--- config.mk ---
export PLATFORM = asap7
export DESIGN_NAME = nibble_serial_subtractor_16bit
export DESIGN_NICKNAME = d
export VERILOG_FILES = /design/src/rtl/nibble_serial_subtractor_16bit.sv
export SDC_FILE = /design/constraint.sdc
export NUM_CORES = 1
export LEC_CHECK = 0
export BUFFER_PORTS_ARGS = -buffer_cell BUFx2_ASAP7_75t_R
export CORE_AREA = 1 1 12.3 12.5
export CORNER = BC
export CTS_CLUSTER_DIAMETER = 8
export CTS_CLUSTER_SIZE = 12
export DETAILED_ROUTE_END_ITERATION = 6
export DIE_AREA = 0 0 13.3 13.5
export PLACE_DENSITY_LB_ADDON = 0.1
export REMOVE_ABC_BUFFERS = 1
export SLEW_MARGIN = 25
export SYNTH_ARGS = -nofsm -noshare
export SYNTH_HDL_FRONTEND = slang
export SYNTH_SLANG_ARGS = --single-unit
--- constraint.sdc ---
# times in ps, capacitances in fF
create_clock -name clk -period 475 [get_ports clk]
set_clock_uncertainty 10 [all_clocks]
set_input_delay 23.75 -clock clk [delete_from_list [all_inputs] [get_ports clk]]
set_output_delay 23.75 -clock clk [all_outputs]
set_load 0.5 [all_outputs]
--- src/rtl/nibble_serial_subtractor_16bit.sv ---
// Bit-serial (slice-per-clock) subtractor: Diff = A - B, one SLICE-bit slice per cycle,
// LSB slice first, borrow carried between cycles as an inverted carry (A + ~B + 1).
module nibble_serial_subtractor_16bit #(
   parameter int WIDTH = 16,
   parameter int SLICE = 4
) (
   input  logic             clk,
   input  logic             rst,
   input  logic             in_valid,
   output logic             in_ready,
   input  logic [WIDTH-1:0] A,
   input  logic [WIDTH-1:0] B,
   output logic             out_valid,
   input  logic             out_ready,
   output logic [WIDTH-1:0] Diff,
   output logic             Borrow,
   output logic             Overflow
);

   localparam int NSLICE = WIDTH / SLICE;
   localparam int CNT_W  = (NSLICE > 1) ? $clog2(NSLICE) : 1;
   localparam logic [CNT_W-1:0] LAST_CNT = CNT_W'(NSLICE - 1);

   typedef enum logic [1:0] {IDLE, CALC, DONE} state_t;

   state_t           state_q, state_d;
   logic [WIDTH-1:0] a_q, a_d, nb_q, nb_d, diff_q, diff_d;
   logic [CNT_W-1:0] cnt_q, cnt_d;
   logic             carry_q, carry_d, borrow_q, borrow_d, ovf_q, ovf_d;
   logic             in_ready_q, in_ready_d, out_valid_q, out_valid_d;
   logic [SLICE-1:0] a_slice, b_slice, sum_slice;
   logic             carry_out;

   always_comb begin
      a_slice = a_q[cnt_q*SLICE +: SLICE];
      b_slice = nb_q[cnt_q*SLICE +: SLICE];
      {carry_out, sum_slice} = {1'b0, a_slice} + {1'b0, b_slice} + {{SLICE{1'b0}}, carry_q};
   end

   always_comb begin
      state_d  = state_q;
      a_d      = a_q;
      nb_d     = nb_q;
      diff_d   = diff_q;
      cnt_d    = cnt_q;
      carry_d  = carry_q;
      borrow_d = borrow_q;
      ovf_d    = ovf_q;
      case (state_q)
         IDLE: begin
            if (in_valid) begin
               a_d     = A;
               nb_d    = ~B;
               carry_d = 1'b1;
               cnt_d   = '0;
               state_d = CALC;
            end
         end
         CALC: begin
            diff_d[cnt_q*SLICE +: SLICE] = sum_slice;
            carry_d = carry_out;
            cnt_d   = cnt_q + 1'b1;
            if (cnt_q == LAST_CNT) begin
               state_d  = DONE;
               borrow_d = ~carry_out;
               // Operand signs differ iff A's MSB equals the MSB of the stored ~B.
               ovf_d    = (a_q[WIDTH-1] == nb_q[WIDTH-1]) && (sum_slice[SLICE-1] != a_q[WIDTH-1]);
            end
         end
         DONE: begin
            if (out_ready) state_d = IDLE;
         end
         default: state_d = IDLE;
      endcase
      in_ready_d  = (state_d == IDLE);
      out_valid_d = (state_d == DONE);
   end

   always_ff @(posedge clk) begin
      if (rst) begin
         state_q     <= IDLE;
         cnt_q       <= '0;
         carry_q     <= 1'b0;
         diff_q      <= '0;
         borrow_q    <= 1'b0;
         ovf_q       <= 1'b0;
         in_ready_q  <= 1'b1;
         out_valid_q <= 1'b0;
      end else begin
         state_q     <= state_d;
         cnt_q       <= cnt_d;
         carry_q     <= carry_d;
         diff_q      <= diff_d;
         borrow_q    <= borrow_d;
         ovf_q       <= ovf_d;
         in_ready_q  <= in_ready_d;
         out_valid_q <= out_valid_d;
      end
   end

   // Operand registers carry data only; they are reloaded on every accept.
   always_ff @(posedge clk) begin
      a_q  <= a_d;
      nb_q <= nb_d;
   end

   assign in_ready  = in_ready_q;
   assign out_valid = out_valid_q;
   assign Diff      = diff_q;
   assign Borrow    = borrow_q;
   assign Overflow  = ovf_q;

endmodule

======== After elaboration in Yosys (flattened, before gate mapping) ========
Cells that the tools add are included.
storage, ports and cells
  logic and storage cells ................. 43
  flip-flop bits (word level) ............. 57
  input port bits ......................... 36
  output and inout bits ................... 20
operators by class
  equality and inequality tests ........... 7
  add/sub/neg operators ................... 4
  mux-type cells .......................... 9
  shifts and indexed selects .............. 4
  reductions and logical operators ........ 7
  bitwise gates (word level) .............. 2
operator list
  cell                                                    number
  negation 4 -> 34 bit                                    1
  variable shift 4 x 34 -> 16 bit (first input constant)  1
  variable part select 4 x 34 -> 16 bit                   1
  variable part select 16 x 5 -> 4 bit                    2
  bitwise mux 16 bit                                      1
  NOT 16 bit                                              1
  two-way mux 2 bit                                       4
  equality test 2 bit (second input constant)             3
  one-hot mux 2 bit (3 select lines)                      1
  AND reduction 2 bit                                     3
  adder 4 x 4 -> 5 bit                                    1
  adder 5 x 1 -> 5 bit                                    1
  zero test 2 bit                                         2
  one-hot mux 2 bit (2 select lines)                      1
  adder 2 x 1 -> 2 bit (second input constant)            1
  equality test 2 x 1 -> 1 bit (second input constant)    1
  != test 2 bit (second input constant)                   1
  one-hot mux 1 bit (2 select lines)                      1
  nonzero test 2 bit                                      1
  equality test 1 bit                                     1
  logical AND 1 bit                                       1
  two-way mux 1 bit                                       1
  != test 1 bit                                           1
  NOT 1 bit                                               1

======== Longest topological paths before layout ========
Gate-level depths: netlist of run 1.
  depth after elaboration ................. 5
  depth in mapped cells ................... 14
  depth with buffers taken out ............ 11

======== Least setup slack after synthesis of run 1 ========
Ideal clock, no wire load.
  path kind ............................... flip-flop to flip-flop
  start ................................... register cnt_q[1]
  end ..................................... register diff_q[3], in the netlist Diff[3]
  stages on the path, launching flop included .. 14
  path slack .............................. 191.0 ps
  data arrival time ....................... 258.8 ps
  data required time ...................... 449.8 ps
  library setup time ...................... 15.2 ps
  buffers on the path ..................... 3
  clock period less this slack ............ 284.0 ps
  path through ............................ DFFHQNx1 -> BUFx6f -> BUFx12f -> BUFx3 -> NAND2x1 -> OA211x2 -> INVx1 -> OA21x2 -> FAx1 -> INVx1 -> AOI21x1 -> OR4x1 -> AOI22x1 -> OA211x2
between the ends
  word-level cells in the longest chain between the ends .. 5
  elaborated cells between the ends (all ways) .. 8
  classes of those cells .................. 3 x add/sub; 4 x shift; 1 x mux
RTL lines
  what                                                     RTL line  source
  start: declaration                                       28        logic [CNT_W-1:0] cnt_q, cnt_d;
  start signal: assignment                                 91        cnt_q <= cnt_d;
  variable part select 16 x 5 -> 4 bit (on tied branches)  35, 36
  adder 4 x 4 -> 5 bit                                     37        {carry_out, sum_slice} = {1'b0, a_slice} + {1'b0, b_slice} + {{SLICE{1'b0}}, carry_q};
  adder 5 x 1 -> 5 bit                                     37
  variable part select 4 x 34 -> 16 bit                    60        diff_d[cnt_q*SLICE +: SLICE] = sum_slice;
  bitwise mux 16 bit (*)                                   60
  end signal: assignment                                   93        diff_q <= diff_d;
  end: declaration                                         27        logic [WIDTH-1:0] a_q, a_d, nb_q, nb_d, diff_q, diff_d;
Mark *: on every way between the ends. The rest lies on a longest branch, timed or not.
A chain may end at the register's enable or synchronous reset.

======== Final worst setup path of run 1 ========
  start ................................... register cnt_q[1]
  end ..................................... register carry_q
between the ends
  word-level cells in the longest chain between the ends .. 4
  elaborated cells between the ends (all ways) .. 5
  classes of those cells .................. 2 x add/sub; 2 x shift; 1 x mux
RTL lines
  what                                                     RTL line  source
  variable part select 16 x 5 -> 4 bit (on tied branches)  35, 36
  adder 4 x 4 -> 5 bit (*)                                 37
  adder 5 x 1 -> 5 bit (*)                                 37
  one-hot mux 1 bit (2 select lines) (*)                   49        case (state_q)
  end signal: assignment                                   92        carry_q <= carry_d;
  end: declaration                                         29        logic carry_q, carry_d, borrow_q, borrow_d, ovf_q, ovf_d;
Marked as above.

==> reports/metrics.cfg, run 1 <==
[cts]
cts_tree=built
cts_setup_buffers=0
clock-sinks=56
cts_root_buf=BUFx4
htree_num_levels=2
clk_path_buf_depth=2
clk_latency_ps=47
ctsResizeCount=0
cts_buffers=5
path_clk_slew_ps=24

[worst_setup_path]
crit_start=cnt_q[1]
rrSetupSlack_ps=145
crit_buf_inv=3
reg2reg_from=cnt_q[1]
cp-endpoint=carry_q
end_kind=flop
cp_data_required_time_ps=502
crit_path_max_incr_delay_ps=101
ff2ff_path_depth=10
path_max_fanout=27
path_class=reg2reg
start_kind=flop
critPathSlowestCell=DFFHQNx1
crit_chain=INVx4 > AO21x1 > OA21x2 > FAx1 > INVx1 > FAx1 > INVx1 > MAJx2 > MAJx2 > AOI221x1
cp_num_cells=10
cp_top_family=flip-flops
reg2reg_to=carry_q
crit_arrival_ps=357

[power]
p_per_area_mw_per_mm2=9230
p_leak_nw=30.2
ir_worst_vdd_mv=5.41

[die]
core_um2=127
pin_count=56
die_w_um=13.3
dieArea_um2=180
start_util=0.324
dieHeight_um=13.5
row_count=42

[timing]
rsz0062_at_grt=no
hold_viol=0
setup-tns-final_ps=0
setup_viol=0
tightest_slew_ps=155
finalCritPeriodShare=0.695
drv_slew=0
max_clock_freq_mhz=3030
setup_ws_ps=145
relSlewSlack=0.514
fin_crit_ps=330

[global_route]
grt_start_max_net_pins=47
grt-ovfl-total=0
grt_pass1_vias=2765
grt_util_all_layers=0.0535
grt_pass1_wl_mm=1.23

[detailed_routing]
first_iter_violations=39
wl_per_cell_um=1.46
firstDrtPassIters=2
finalWirelength_um=735
drc=0
drt-vias-per-instance=5.60
vias=2810
ant_nets=0

[final_layout]
area_growth_pct=25.7
multi_input_area_um2=21.1
seqCellArea_um2=16.3
diodes=0
layout.nets=455
drive_gt1_frac=0.512
design_area_um2=51.9
fill_cells=683

[synthesis]
synth_seq_cells=56
ys_types=32
syn_area_per_cell_um2=0.134
synth.area.top_cells=DFFHQNx1 (40%), AND2x2 (7.6%), OA211x2 (5.4%)
synth_cells=309
yosysWarnings=1
synth_top_area_share=0.396
synth_largest_area_cell=DFFHQNx1
synth_area_um2=41.3
ys_seq_area_frac=0.396

[flow_run]
drv_cap=0

[run_status]
status=complete, no violations

[placement]
place_congestion=0.524
io_buffers=55
dp_hpwl_um=537
postPlaceCellArea_um2=45.9
place_ws_ps=139

[hold_path]
min_path_type=in2reg

-- registers in the layout, indices dropped and copies added (netlist names) --
| signal | count |
|---|---|
| Overflow | 1 |
| state_q | 2 |
| carry_q | 1 |
| cnt_q | 2 |
| in_ready | 1 |
| Diff | 16 |
| nb_q | 16 |
| a_q | 16 |
| Borrow | 1 |
-- cell usage after synthesis (all sizes together) --
cell type  count
OR4            2
AO21          19
NOR2          16
AOI21         17
OA21          11
AO22           3
AOI211         6
NAND2         24
FA             2
AOI22          3
AO221          3
OA211         19
AOI221         2
XNOR2          2
OR3            8
AND4           1
OR2            1
MAJ            2
AO211          9
BUF           20
OA22           1
AND2          36
INV           43
DFFHQN        56
AND3           3
-- per-stage QoR --
stage | std cells | utilization | hold WS, ps | power [mW]
6_report | 502 | 0.407 | 2.13 | 0.479
2_1_floorplan | 289 | - | 9.01 | 0.324
4_1_cts | 502 | 0.407 | 1.35 | 0.483
3_3_place_gp | 429 | 0.360 | 25.5 | 0.345
3_5_place_dp | 429 | 0.360 | 25.7 | 0.346
5_1_grt | 502 | 0.407 | 0.205 | 0.495
-- layout by cell type, fill, tap and decap left out, drive strengths merged, types with 3 or more instances in the layout --
cell type / n
AND2: 36
AND3: 3
AO21: 19
AO211: 9
AO22: 3
AO221: 3
AOI21: 17
AOI211: 6
AOI22: 3
BUF: 128
DFFHQN: 56
INV: 44
NAND2: 24
NOR2: 16
OA21: 11
OA211: 19
OR3: 8
-- what timing repair did --
item	CTS	global route
hold buffers	65	0
endpoints found under the hold margin	41	0
setup endpoints to repair	0	0
-- worst min-delay path, stage by stage --
cell and delay, ps:
BUFx2 10, BUFx2 12, BUFx2 12, AO21x1 14
-- layout make-up --
class                           instances  share of cell area
Tap cell                               84              0.0472
Clock buffer                            7              0.0228
Timing Repair Buffer                  121               0.170
Clock inverter                          1             0.00141
Inverter                               43              0.0374
Sequential cell                        56               0.315
Multi-Input combinational cell        190               0.406
-- routing by layer --
| metal | global-route usage | wire (µm) | up-vias |
|---|---|---|---|
| M2 | 0.119 | 343 | 1459 |
| M3 | 0.101 | 325 | 85 |
| M5 | 0.0163 | 21 | 0 |
| M1 | - | - | 1238 |
| M6 | 0 | 0 | 0 |
| M4 | 0.0263 | 45 | 28 |
| M7 | 0 | 0 | - |
-- power by group --
part	total, mW	switching [mW]	internal (mW)	leakage, nW
Clock	0.129	0.0607	0.0688	1.11
Sequential	0.217	0.0160	0.201	8.70
Combinational	0.132	0.0620	0.0701	20.3
Total	0.479	0.139	0.340	30.2
-- how the worst min path moves through the flow --
stage / start / endpoint / slack, ps / cells after the start
3_3_place_gp: nb_q[5] / nb_q[5] / 26 / 1
6_report: A[13] / a_q[13] / 2 / 4
3_5_place_dp: nb_q[7] / nb_q[7] / 26 / 1
5_1_grt: A[8] / a_q[8] / 0.2 / 4
4_1_cts: A[3] / a_q[3] / 1 / 4
2_1_floorplan: rst / Diff[10] / 9 / 1
-- cell families after synthesis --
logic type / Yosys count / synth area share
AND/OR/NAND/NOR: 91 / 0.197
XOR/XNOR: 2 / 0.00777
buffers and inverters: 63 / 0.0936
AO/OA/AOI/OAI: 93 / 0.290
adder cells (fa/ha/maj): 4 / 0.0163
flip-flops: 56 / 0.396
(Power assumes the default switching activity.)
==> inputs of run 2 (changes only) <==
==> constraint.sdc (replaced) <==
# times in ps, capacitances in fF
create_clock -name clk -period 330 [get_ports clk]
set_clock_uncertainty 10 [all_clocks]
set_input_delay 16.5 -clock clk [delete_from_list [all_inputs] [get_ports clk]]
set_output_delay 16.5 -clock clk [all_outputs]
set_load 0.5 [all_outputs]
==> reports/metrics.cfg, run 2 (synthesis gave the netlist of run 1 again) <==
[power]
p_per_area_mw_per_mm2=12600
p_sw_uw=202
seqPwrFrac=0.452
p_leak_nw=32.3
p_clk_frac=0.246
p_comb_frac=0.302
internal_power_uw=485
swShare=0.294
ir_worst_vdd_mv=5.27

[global_route]
grt_util_m2=0.123
grt_util_all_layers=0.0559
grt_pass1_vias=3010
grt_start_max_net_pins=46
use_m4=0.0212
grt_pass1_wl_mm=1.30
top_usage_layer=M2
grt-ovfl-total=0
use_m3=0.111

[die]
row_count=42
dieArea_um2=180
dieHeight_um=13.5
pin_count=56
die_w_um=13.3
start_util=0.324
core_um2=127

[timing]
rsz0062_at_grt=no
setup_viol=0
hold_viol=0
setup_ws_ps=34.0
max_clock_freq_mhz=3380
relSlewSlack=0.681
setup-tns-final_ps=0
drv_slew=0
fin_crit_ps=296
tightest_slew_ps=102
whs_ps=3.79
finalCritPeriodShare=0.897

[cts]
cts_tree=built
path_clk_slew_ps=24
clk_path_buf_depth=2
ctsResizeCount=0
cts_buffers=5
clock-sinks=56
htree_num_levels=2
cts_root_buf=BUFx4
clk_latency_ps=46
cts_setup_buffers=0
hold_buffers=100

[detailed_routing]
vias=3011
finalWirelength_um=779
drt-vias-per-instance=5.57
ant_nets=0
drc=0
first_iter_violations=81
firstDrtPassIters=4
wl_per_cell_um=1.44

[hold_path]
holdPathEnd=state_q[0]
min_from=in_valid
min_path_type=in2reg
min_path_cells=4

[final_layout]
mostFrequentLayoutCells=BUFx2 (156), DFFHQNx1 (56), INVx1 (41)
final_common_cell=BUFx2
layout.nets=494
fill_cells=711
final_cells=541
drive_gt1_frac=0.554
multi_input_area_um2=21.1
area_growth_pct=32.4
seqCellArea_um2=16.3
diodes=0

[worst_setup_path]
path_max_fanout=16
start_kind=flop
cp_top_family=adder cells
rrSetupSlack_ps=34
path_class=reg2reg
end_kind=flop
ff2ff_path_depth=10
crit_chain=INVx4 > AO21x1 > OA21x2 > FAx1 > INVx1 > FAx1 > INVx1 > MAJx2 > MAJx2 > AOI221x1
crit_path_max_incr_delay_ps=78
reg2reg_to=carry_q
critPathSlowestCell=DFFHQNx1
cp_data_required_time_ps=354
crit_arrival_ps=320
reg2reg_from=cnt_q[1]
crit_buf_inv=3
crit_start=cnt_q[1]

[placement]
io_buffers=55
place_congestion=0.518
dp_cells=433
place_ws_ps=36.5
dp_hpwl_um=564

[run_status]
status=complete, no violations

[flow_run]
drv_cap=0

==> run 2: final cells by class <==
type,instances,share of cell area
clock buffers,7,0.0187
clock inverters,1,0.00187
well taps,84,0.0448
multi-input cells,190,0.386
inverters,43,0.0355
flip-flops and latches,56,0.299
repair buffers,160,0.215
==> run 2: tightest hold or removal path, stage by stage <==
cell	delay [ps]
BUFx2	10
BUFx2	14
OA21x2	18
AND3x1	13
==> run 2: worst max path at each step <==
| stage | end | slack [ps] | depth (start not counted) |
|---|---|---|---|
| 4_1_cts | carry_q | 33 | 10 |
| 3_3_place_gp | Borrow | 40 | 10 |
| 6_report | carry_q | 34 | 10 |
| 2_1_floorplan | Borrow | 22 | 10 |
| 5_1_grt | carry_q | 22 | 10 |
| 3_5_place_dp | Borrow | 36 | 10 |
==> run 2: stage by stage <==
step                cell area [µm²]  utilization  total power [mW]
floorplan                      39.3            -             0.467
global placement               46.2        0.363             0.498
detailed placement             46.2        0.363             0.499
CTS                            54.6        0.429             0.693
global route                   54.6        0.429             0.712
finish                         54.6        0.429             0.688
==> run 2: power by group through the flow <==
stage	logic [mW]	clock network, mW	registers, mW
after floorplan	0.147	0	0.320
after global placement	0.177	0	0.321
after detailed placement	0.178	0	0.321
after CTS	0.209	0.173	0.311
after global routing	0.219	0.180	0.313
final	0.207	0.169	0.311
==> run 2: metal layers <==
metal,part of all wire,wire [µm],vias to the layer above
M2,0.46,355,1580
M3,0.46,355,89
M4,0.053,41,26
M7,0,0,-
M1,-,-,1316
M5,0.032,25,0
M6,0,0,0
